[config.mk]
export PLATFORM = ihp-sg13g2
export DESIGN_NAME = id_stage
export DESIGN_NICKNAME = d
export VERILOG_FILES = /design/src/rtl/id_stage_pkg.sv /design/src/rtl/id_stage_reg_file.sv /design/src/rtl/id_stage.sv
export SDC_FILE = /design/constraint.sdc
export NUM_CORES = 2
export LEC_CHECK = 0
export BUFFER_PORTS_ARGS = -buffer_cell sg13g2_buf_1
export CAP_MARGIN = 20
export CORE_MARGIN = 30
export CORE_UTILIZATION = 67
export DETAILED_ROUTE_END_ITERATION = 10
export PLACE_DENSITY_LB_ADDON = 0.05
export SLEW_MARGIN = 25
export SYNTH_ARGS = -nofsm -noshare
export SYNTH_HDL_FRONTEND = slang
export SYNTH_HIERARCHICAL = 1
export SYNTH_SLANG_ARGS = --single-unit
export TNS_END_PERCENT = 100
[constraint.sdc]
create_clock -name CLK -period 6.1 [get_ports CLK]
set_clock_uncertainty 0.15 [all_clocks]
set_input_delay 0.61 -clock CLK [delete_from_list [all_inputs] [get_ports CLK]]
set_output_delay 0.61 -clock CLK [all_outputs]
set_load 0.02 [all_outputs]
[src/rtl/id_stage_pkg.sv]
// id_stage_pkg
//   Shared constants and helpers for the MIPS instruction-decode stage:
//   datapath sizing, opcode/funct encodings, the branch-kind classifier,
//   and the unpacked view of an instruction word.
package id_stage_pkg;

   localparam int DATA_W_DEF = 32;
   localparam int NREG_DEF   = 32;

   // Opcode / funct encodings used by decode and branch resolution
   localparam logic [5:0] OP_RTYPE = 6'h00;
   localparam logic [5:0] OP_J     = 6'h02;
   localparam logic [5:0] OP_JAL   = 6'h03;
   localparam logic [5:0] OP_BEQ   = 6'h04;
   localparam logic [5:0] OP_BNE   = 6'h05;
   localparam logic [5:0] OP_ANDI  = 6'h0C;
   localparam logic [5:0] OP_ORI   = 6'h0D;
   localparam logic [5:0] OP_XORI  = 6'h0E;
   localparam logic [5:0] FN_JR    = 6'h08;

   typedef enum logic [2:0] {
      BR_NONE,
      BR_BEQ,
      BR_BNE,
      BR_JUMP,   // j and jal share the pseudo-direct target form
      BR_JR
   } br_kind_e;

   typedef struct packed {
      logic [5:0]  op;
      logic [4:0]  rs;
      logic [4:0]  rt;
      logic [4:0]  rd;
      logic [4:0]  shamt;
      logic [5:0]  funct;
   } ins_fields_t;

   function automatic ins_fields_t split_ins(input logic [31:0] ins);
      ins_fields_t f;
      f.op    = ins[31:26];
      f.rs    = ins[25:21];
      f.rt    = ins[20:16];
      f.rd    = ins[15:11];
      f.shamt = ins[10:6];
      f.funct = ins[5:0];
      return f;
   endfunction

   function automatic br_kind_e classify_br(input logic [5:0] op, input logic [5:0] funct);
      br_kind_e k;
      k = BR_NONE;
      case (op)
         OP_BEQ:          k = BR_BEQ;
         OP_BNE:          k = BR_BNE;
         OP_J, OP_JAL:    k = BR_JUMP;
         OP_RTYPE:        if (funct == FN_JR) k = BR_JR;
         default:         k = BR_NONE;
      endcase
      return k;
   endfunction

   // logical immediates are zero-extended, everything else sign-extended
   function automatic logic is_zext_op(input logic [5:0] op);
      return (op == OP_ANDI) || (op == OP_ORI) || (op == OP_XORI);
   endfunction

endpackage

[src/rtl/id_stage_reg_file.sv]
// id_stage_reg_file
//   NREG x DATA_W register file, 2 combinational read ports, 1 write port.
//   Register 0 is hard-wired to zero. A write in the same cycle as a read of
//   the same register is forwarded to the reader (write-first bypass).
//   Synchronous active-high reset clears every entry.
// Ports
//   clk, rst        clock / sync reset
//   we, wa, wd      write enable, index, data
//   ra0, ra1        read indices
//   rd0, rd1        read data
module id_stage_reg_file
   import id_stage_pkg::*;
#(
   parameter int DATA_W = DATA_W_DEF,
   parameter int NREG   = NREG_DEF,
   localparam int AW    = $clog2(NREG)
) (
   input  logic              clk,
   input  logic              rst,
   input  logic              we,
   input  logic [AW-1:0]     wa,
   input  logic [DATA_W-1:0] wd,
   input  logic [AW-1:0]     ra0,
   input  logic [AW-1:0]     ra1,
   output logic [DATA_W-1:0] rd0,
   output logic [DATA_W-1:0] rd1
);

   logic [DATA_W-1:0] mem [NREG];

   always_ff @(posedge clk) begin
      if (rst) begin
         for (int i = 0; i < NREG; i++) mem[i] <= '0;
      end else if (we && (wa != '0)) begin
         mem[wa] <= wd;
      end
   end

   always_comb begin
      rd0 = '0;
      if (ra0 != '0) rd0 = (we && (wa == ra0)) ? wd : mem[ra0];
   end

   always_comb begin
      rd1 = '0;
      if (ra1 != '0) rd1 = (we && (wa == ra1)) ? wd : mem[ra1];
   end

endmodule

[src/rtl/id_stage.sv]
// id_stage
//   Instruction-decode stage of the 5-stage MIPS pipeline. Holds the IF/ID
//   register and the register file, decodes fields, resolves beq/bne/j/jal/jr
//   and detects load-use / branch-operand hazards.
// Ports
//   CLK, RST                 clock / sync active-high reset
//   Ins, nextPC              fetched instruction and its PC+4
//   WB_WE, WB_Rd, WB_Data    register write-back
//   EX_MemRd, EX_RegWr, EX_Dst  state of the instruction currently in EX
//   Stall                    hold PC and IF/ID (combinational)
//   BrTaken, BrTarget        fetch redirect (combinational)
//   ID_Valid                 0 = bubble into EX
//   Op, Funct, Rs, Rt, Rd, Shamt, Imm   decoded fields
//   RsVal, RtVal             operand values (write-back bypassed)
//   PC4                      latched PC+4, used for the jal link
module id_stage
   import id_stage_pkg::*;
#(
   parameter int DATA_W = DATA_W_DEF,
   parameter int NREG   = NREG_DEF,
   localparam int AW    = $clog2(NREG)
) (
   input  logic              CLK,
   input  logic              RST,
   input  logic [31:0]       Ins,
   input  logic [DATA_W-1:0] nextPC,
   input  logic              WB_WE,
   input  logic [AW-1:0]     WB_Rd,
   input  logic [DATA_W-1:0] WB_Data,
   input  logic              EX_MemRd,
   input  logic              EX_RegWr,
   input  logic [AW-1:0]     EX_Dst,
   output logic              Stall,
   output logic              BrTaken,
   output logic [DATA_W-1:0] BrTarget,
   output logic              ID_Valid,
   output logic [5:0]        Op,
   output logic [5:0]        Funct,
   output logic [AW-1:0]     Rs,
   output logic [AW-1:0]     Rt,
   output logic [AW-1:0]     Rd,
   output logic [4:0]        Shamt,
   output logic [DATA_W-1:0] Imm,
   output logic [DATA_W-1:0] RsVal,
   output logic [DATA_W-1:0] RtVal,
   output logic [DATA_W-1:0] PC4
);

   // IF/ID pipeline register
   logic [31:0]       ir;
   logic [DATA_W-1:0] pc4;
   logic              vld;

   ins_fields_t       f;
   br_kind_e          kind;
   logic [DATA_W-1:0] rs_val, rt_val;
   logic [DATA_W-1:0] imm;
   logic [DATA_W-1:0] br_off;
   logic [DATA_W-1:0] target;
   logic              cond;
   logic              load_use, br_src_hit, br_hz;
   logic              stall, taken;

   always_ff @(posedge CLK) begin
      if (RST) begin
         ir  <= '0;
         pc4 <= '0;
         vld <= 1'b0;
      end else if (taken) begin
         // no delay slot: the instruction fetched behind a taken branch dies
         ir  <= '0;
         vld <= 1'b0;
      end else if (!stall) begin
         ir  <= Ins;
         pc4 <= nextPC;
         vld <= 1'b1;
      end
   end

   assign f    = split_ins(ir);
   assign kind = classify_br(f.op, f.funct);

   id_stage_reg_file #(.DATA_W(DATA_W), .NREG(NREG)) u_rf (
      .clk (CLK),
      .rst (RST),
      .we  (WB_WE),
      .wa  (WB_Rd),
      .wd  (WB_Data),
      .ra0 (f.rs),
      .ra1 (f.rt),
      .rd0 (rs_val),
      .rd1 (rt_val)
   );

   assign imm    = is_zext_op(f.op) ? {{(DATA_W-16){1'b0}}, ir[15:0]}
                                    : {{(DATA_W-16){ir[15]}}, ir[15:0]};
   assign br_off = {{(DATA_W-18){ir[15]}}, ir[15:0], 2'b00};

   // Hazards. Load-use compares both fields regardless of format; the
   // branch-operand check only covers registers the branch actually reads.
   assign load_use = EX_MemRd && (EX_Dst != '0) && ((EX_Dst == f.rs) || (EX_Dst == f.rt));

   always_comb begin
      br_src_hit = 1'b0;
      case (kind)
         BR_BEQ, BR_BNE: br_src_hit = (EX_Dst == f.rs) || (EX_Dst == f.rt);
         BR_JR:          br_src_hit = (EX_Dst == f.rs);
         default:        br_src_hit = 1'b0;
      endcase
   end

   assign br_hz = EX_RegWr && (EX_Dst != '0) && br_src_hit;
   assign stall = vld && (load_use || br_hz);

   always_comb begin
      cond   = 1'b0;
      target = pc4;
      case (kind)
         BR_BEQ:  begin cond = (rs_val == rt_val); target = pc4 + br_off; end
         BR_BNE:  begin cond = (rs_val != rt_val); target = pc4 + br_off; end
         BR_JUMP: begin cond = 1'b1; target = {pc4[DATA_W-1 -: 4], ir[25:0], 2'b00}; end
         BR_JR:   begin cond = 1'b1; target = rs_val; end
         default: begin cond = 1'b0; target = pc4; end
      endcase
   end

   // a stalled branch must not redirect: its operands are not final yet
   assign taken = vld && !stall && cond;

   // Everything is forced to zero while RST is high so the reset cycle
   // presents a clean bubble even though ir still holds the old instruction.
   always_comb begin
      Stall    = 1'b0;
      BrTaken  = 1'b0;
      BrTarget = '0;
      ID_Valid = 1'b0;
      Op       = '0;
      Funct    = '0;
      Rs       = '0;
      Rt       = '0;
      Rd       = '0;
      Shamt    = '0;
      Imm      = '0;
      RsVal    = '0;
      RtVal    = '0;
      PC4      = '0;
      if (!RST) begin
         Stall    = stall;
         BrTaken  = taken;
         BrTarget = taken ? target : pc4;
         ID_Valid = vld && !stall;
         Op       = f.op;
         Funct    = f.funct;
         Rs       = f.rs;
         Rt       = f.rt;
         Rd       = f.rd;
         Shamt    = f.shamt;
         Imm      = imm;
         RsVal    = rs_val;
         RtVal    = rt_val;
         PC4      = pc4;
      end
   end

endmodule

-- Yosys cells after proc, flatten, opt, wreduce, memory -nomap -nowiden
Memories as Yosys holds them, arrays and structs flattened. A register that Yosys moved wholly into a read port is not among the register bits.
Cells that the tools add are included.
- memories: 1
- word-level logic and storage cells: 88
- memory bits (writable): 1024
- input port bits: 111
- register bits after elaboration: 65
- reduce and logical (&&, ||, !) cells: 26
- multiplexer cells: 37
- $add $sub $neg: 1
- equality and inequality tests: 18
- bitwise logic cells: 2
- memory list (name ; depth ; width ; read ports ; clocked after memory_dff ; wr ports ; line ; text):
    u_rf.mem ; 32 ; 32 ; 2 ; 2 ; 32 ; id_stage_reg_file.sv:29 ; logic [DATA_W-1:0] mem [NREG];
- operator list (kind ; number):
    2-to-1 mux 32 bit ; 12
    one-hot mux 32 bit (3 select lines) ; 1
    2-to-1 mux 5 bit ; 9
    adder 32 bit ; 1
    == test 32 bit ; 1
    inequality test 32 bit ; 1
    OR reduction 32 bit ; 1
    == test 6 x 4 -> 1 bit (second input constant) ; 4
    == test 5 bit ; 4
    nonzero test 5 bit ; 4
    == test 6 x 2 -> 1 bit (second input constant) ; 2
    == test 6 x 3 -> 1 bit (second input constant) ; 2
    2-to-1 mux 6 bit ; 2
    one-hot mux 3 bit (4 select lines) ; 1
    logical AND 1 bit ; 10
    2-to-1 mux 1 bit ; 9
    OR reduction 2 bit ; 4
    == test 3 x 2 -> 1 bit (second input constant) ; 2
    zero test 6 bit ; 1
    logical OR 1 bit ; 4
    == test 3 x 1 -> 1 bit (second input constant) ; 1
    == test 3 bit (second input constant) ; 1
    2-to-1 mux 3 bit ; 1
    one-hot mux 1 bit (3 select lines) ; 1
    other kinds (4) ; 5

-- Depth between registers and ports, before layout
- depth in word-level cells: 14
- depth in mapped cells: 21
- gate-level depth less buffers: 15

-- Cells and area by module
Netlist, hierarchy kept.
- by module, submodules not included (module ; cells each ; area each (um2) ; sequential area each (um2) ; times used):
    id_stage_reg_file ; 6105 ; 109478.6 ; 48596.9 ; 1
    id_stage ; 979 ; 12672.3 ; 3184.3 ; 1

-- Least setup slack after synthesis
OpenSTA, ideal clock, no wires.
- kind: input to output
- from: input port WB_Rd[2]
- to: output port BrTarget[10]
- stages: 19
- data arrival time: 2.927 ns
- setup slack: 2.413 ns
- required time: 5.340 ns
- cell sequence: buf_8 xor2_1 nor4_2 and3_2 buf_8 nor2_2 buf_8 a221oi_1 nor2b_2 xor2_1 nor4_1 nand4_1 nor2_1 mux2_1 o21ai_1 buf_8 buf_8 a221oi_1 a221oi_1
- cells in the longest elaborated chain, start to end: 9
- elaborated cells on any way between the ends: 15
- ends and longest elaborated chain (item ; line ; text):
    from (decl) ; id_stage.sv:28 ; input logic [AW-1:0] WB_Rd,
    == test 5 bit * ; id_stage_reg_file.sv:46 ; if (ra1 != '0) rd1 = (we && (wa == ra1)) ? wd : mem[ra1];
    logical AND 1 bit * ; id_stage_reg_file.sv:46 ;
    2-to-1 mux 32 bit * (2 in a row) ; id_stage_reg_file.sv:46 ;
    net rt_val[5] ; id_stage.sv:56 ; logic [DATA_W-1:0] rs_val, rt_val;
    == test 32 bit or inequality test 32 bit (tied branches) ; id_stage.sv:119, id_stage.sv:120 ;
    one-hot mux 1 bit (3 select lines) * ; id_stage.sv:118 ; case (kind)
    logical AND 1 bit * ; id_stage.sv:128 ; assign taken = vld && !stall && cond;
    2-to-1 mux 32 bit * ; id_stage.sv:150 ; BrTarget = taken ? target : pc4;
    2-to-1 mux 32 bit * ; id_stage.sv:147 ; if (!RST) begin
    to (decl) ; id_stage.sv:35 ; output logic [DATA_W-1:0] BrTarget,
Mark *: on every way through the listed nets, which the timed path passes. The rest lies on a longest branch.

-- Worst setup path in the final report
- from: register ir[17] (netlist: f[17])
- to: output port BrTarget[10]
- elaborated cells on any way between the ends: 20
- RTL lines (item ; line ; text):
    from (decl) ; id_stage.sv:50 ; logic [31:0] ir;
    from (signal assigned) ; id_stage.sv:74 ; ir <= Ins;
    == test 5 bit ; id_stage_reg_file.sv:46 ;
    logical AND 1 bit ; id_stage_reg_file.sv:46 ;
    2-to-1 mux 32 bit ; id_stage_reg_file.sv:46 ;
    2-to-1 mux 32 bit * ; id_stage_reg_file.sv:46 ;
    net rt_val[6] ; id_stage.sv:56 ;
    == test 32 bit or inequality test 32 bit (tied branches) ; id_stage.sv:119, id_stage.sv:120 ;
    one-hot mux 1 bit (3 select lines) * ; id_stage.sv:118 ;
    logical AND 1 bit * ; id_stage.sv:128 ;
    2-to-1 mux 32 bit * ; id_stage.sv:150 ;
    2-to-1 mux 32 bit * ; id_stage.sv:147 ;
Marks and branches as above.

==> summary.md <==
| Metric | Value |
|---|---|
| Violated checks | fanout limit |
| Worst Path Required | 5340 ps |
| Final Cycle Share | 94.8% |
| Layout cell share with drive strength beyond 1 | 3.72% |
| Io pins | between 300 and 400 |
| Core Footprint | 181000 um2 |
| Mapped Area | between 100000 and 150000 um2 |
| PD cells | 130 nW/um2 |
| Syn Area/Cell | 17.2 um2 |
| DRT Pass-1 Iters | 6 |
| Row count | 112 |
| Leakage | 3470 nW |
| Seq. cell area | 51800 um2 |
| Total clock sinks | 1057 |
| Slew Viols, Final | 0 |
| Commonest non-fill, non-tap cell in the layout | buf_1 |
| Worst-case clock buffer depth | 4 |
| Ys flop type | dfrbpq_1 |
| Synth Register Bits | about 1100 |
| WL final | 338000 um |
| Initial core utilization | 67.6% |
| Result of the run | finished, violations left |
| Setup TNS | 0 ps |
| Post-Synthesis Cells | a little over 7000 |
| Min-delay worst type | reg -> reg |
| Max FO, Critical Path | 8 |
| Slew @ Worst Pin | 1480 ps |
| Vias | 60900 |
| Worst Path Arrival | 5020 ps |
| PortBufs | 305 |
| Die Width | 487 um |
| Final Hold Fails | 0 |
| Initial antenna violation count | 10 |
| DRC violation total after the first TritonRoute iteration | 5903 |
| Simple-gate share of the synthesized area | 20.2% |
| Peak VDD IR | roughly 4.2 mV |
| Multiplexer area fraction after synthesis | 15.9% |
| Vias per Instance | 6.91 |
| HPWL Detailed | 266000 um |
| Residual DRC | 0 |
| Total grt overflow | 0 |
| Drt wl/cell | 38.4 um |
| Area of all placed cells without fillers | around 140000 um2 |
| Psw | 3.22 mW |
| CTS H-Tree Depth | 5 |
| Max-fanout violation count | 2 |
| Comb pwr share | 9.1% |
| Fin nets | 8916 |
| Crit end category | primary output |
| First-pass GRT wire length | between 400000 and 500000 um |
| Internal power | 14.7 mW |
| Most frequent cells in the layout | buf_1, nand2_1, o21ai_1 |
| Crit path launch type | register |
| Clock transition at the registers of the reported paths | 20 ps |
| DIE AREA | ~240000 um2 |
| Area after DPL | 129000 um2 |
| Synth warn | 4 |
| Area growth syn-to-layout | 12.9% |
| Total Routing Usage GR | 17.7% |
| Net Sw Frac | 18.0% |
| Sequential area share after synthesis | 42.4% |
| Final setup viols | 0 |
| Xor/xnor share of the synthesized area | 0.820% |
| Clk Latency, worst-skew pair | 420 ps |
| Fillers | 7638 |
| Routed Antenna Nets | 0 |
| FMAX | 0.173 GHz |
| Main combinational cell family by area after synthesis | simple AND/OR/NAND/NOR gates |
| Tap cells | 0 |
| Multi-input gate area | 59900 um2 |
| CTS Buf Count | about 180 |
| Die Span Y | 487 um |
| Crit path kind | reg -> out |
| MaxCap Viol Count | 0 |
| Minimum clock period | 5780 ps |
| Flop pwr share | 53.2% |
| Largest net degree at the start of global routing | 17 |
| CTS tree | built |
| RD Place Congestion | roughly 0.64 |
| Complex-gate fraction of the synthesized area | 12.1% |
| Slew Limit Headroom | 41.0% |
| Vias in the first global route | ~57000 |
| RSZ-0062 raised after global routing | no |
| Cell variety after synth | 40 |
| CTS root buf | buf_16 |
| Clock Power Share | 37.6% |
==> synthesized netlist by cell type (34+ instances only) <==
cell / count / area (um2)
and2_1: 62 / 562
mux4_1: 410 / 15600
mux2_1: 212 / 3850
buf_1: 358 / 2600
nand2b_1: 1029 / 9340
xor2_1: 46 / 668
inv_1: 58 / 316
nor2_1: 160 / 1160
a221oi_1: 110 / 1600
buf_2: 171 / 1550
dfrbpq_1: 1057 / 51800
nor4_1: 34 / 370
buf_8: 164 / 3870
a22oi_1: 144 / 1560
nand2_1: 1166 / 8460
nand4_1: 45 / 490
a21oi_1: 109 / 989
o21ai_1: 1088 / 9870
nor3_1: 57 / 517
buf_4: 143 / 2080
nand3_1: 98 / 889
a21oi_2: 34 / 494
nor2b_1: 179 / 1620
==> state kept, by name (all words and copies together), names as in the netlist <==
name	cells
f	32
pc4	32
u_rf/mem	992
vld	1
==> worst max-delay path, stage by stage (launching register included) <==
cell,delay [ps]
dfrbpq_1,240
buf_1,280
buf_2,240
buf_1,270
buf_1,290
buf_1,290
a221oi_1,130
nor4_1,180
nor3_1,90
a221oi_1,390
xor2_1,220
nor4_1,210
nand4_1,200
nor2_1,250
mux2_1,230
o21ai_1,280
buf_1,220
buf_1,150
a221oi_1,60
a221oi_1,200
buf_1,170
==> power groups by stage <==
stage,combinational [mW],sequential (mW),clock (mW)
after floorplan,1.20,9.58,0
after global placement,1.57,9.61,0
after detailed placement,1.57,9.61,0
after CTS,1.58,9.54,6.70
after global routing,1.70,9.54,6.95
final,1.64,9.54,6.75
==> kinds of logic after synthesis <==
family | Yosys count
buf+inv | 896
compound gates | 1507
simple gates | 2931
mux | 622
other cells | 2
xor+xnor | 69
flops | 1057
==> per-stage QoR <==
stage          cells  power (mW)  util [%]  worst slack (ps)  hold WS, ps
2_1_floorplan   8139        10.8         -              2410          135
3_3_place_gp    8621        11.2      71.6               828          139
3_5_place_dp    8621        11.2      71.6               811          150
4_1_cts         8810        17.8      76.3               293          107
5_1_grt         8814        18.2      76.3              1.61         83.3
6_report        8814        17.9      76.3               318          157
==> final timing paths <==
check / from / end / slack, ps / depth (start not counted)
worst max-delay path: f[17] / BrTarget[10] / 320 / 20
worst min-delay path: pc4[6] / pc4[6] / 160 / 2
worst max register to register: f[17] / pc4[26] / 1180 / 20
worst min register to register: pc4[6] / pc4[6] / 160 / 2
==> routing by layer <==
layer | up-vias | track usage (%) | wire length [um] | share of wire (%)
Metal5 | - | 0.390 | 3520 | 1.0
Metal4 | 252 | 2.47 | 36400 | 11
Metal3 | 4041 | 28.7 | 152000 | 45
Metal2 | 28400 | 40.4 | 146000 | 43
Metal1 | 28100 | - | - | -
==> cell type report <==
cell class / instances / share of cell area, %
multi-input cells: 5129 / 43.4
clock inverters: 1 / 0.00395
flip-flops and latches: 1057 / 37.5
clock buffers: 188 / 6.18
inverters: 59 / 0.234
diodes: 4 / 0.0158
tie cells: 1057 / 5.56
repair buffers: 1319 / 7.02
==> what timing repair did <==
| item | 4_1_cts | 5_1_grt |
|---|---|---|
| endpoints found under the setup margin | 0 | 7 |
| setup buffers | 0 | 0 |
| hold endpoints to repair | 0 | 0 |
| gates resized for setup | 0 | 2 |
| hold buffers | 0 | 0 |
(Power assumes the default switching activity.)
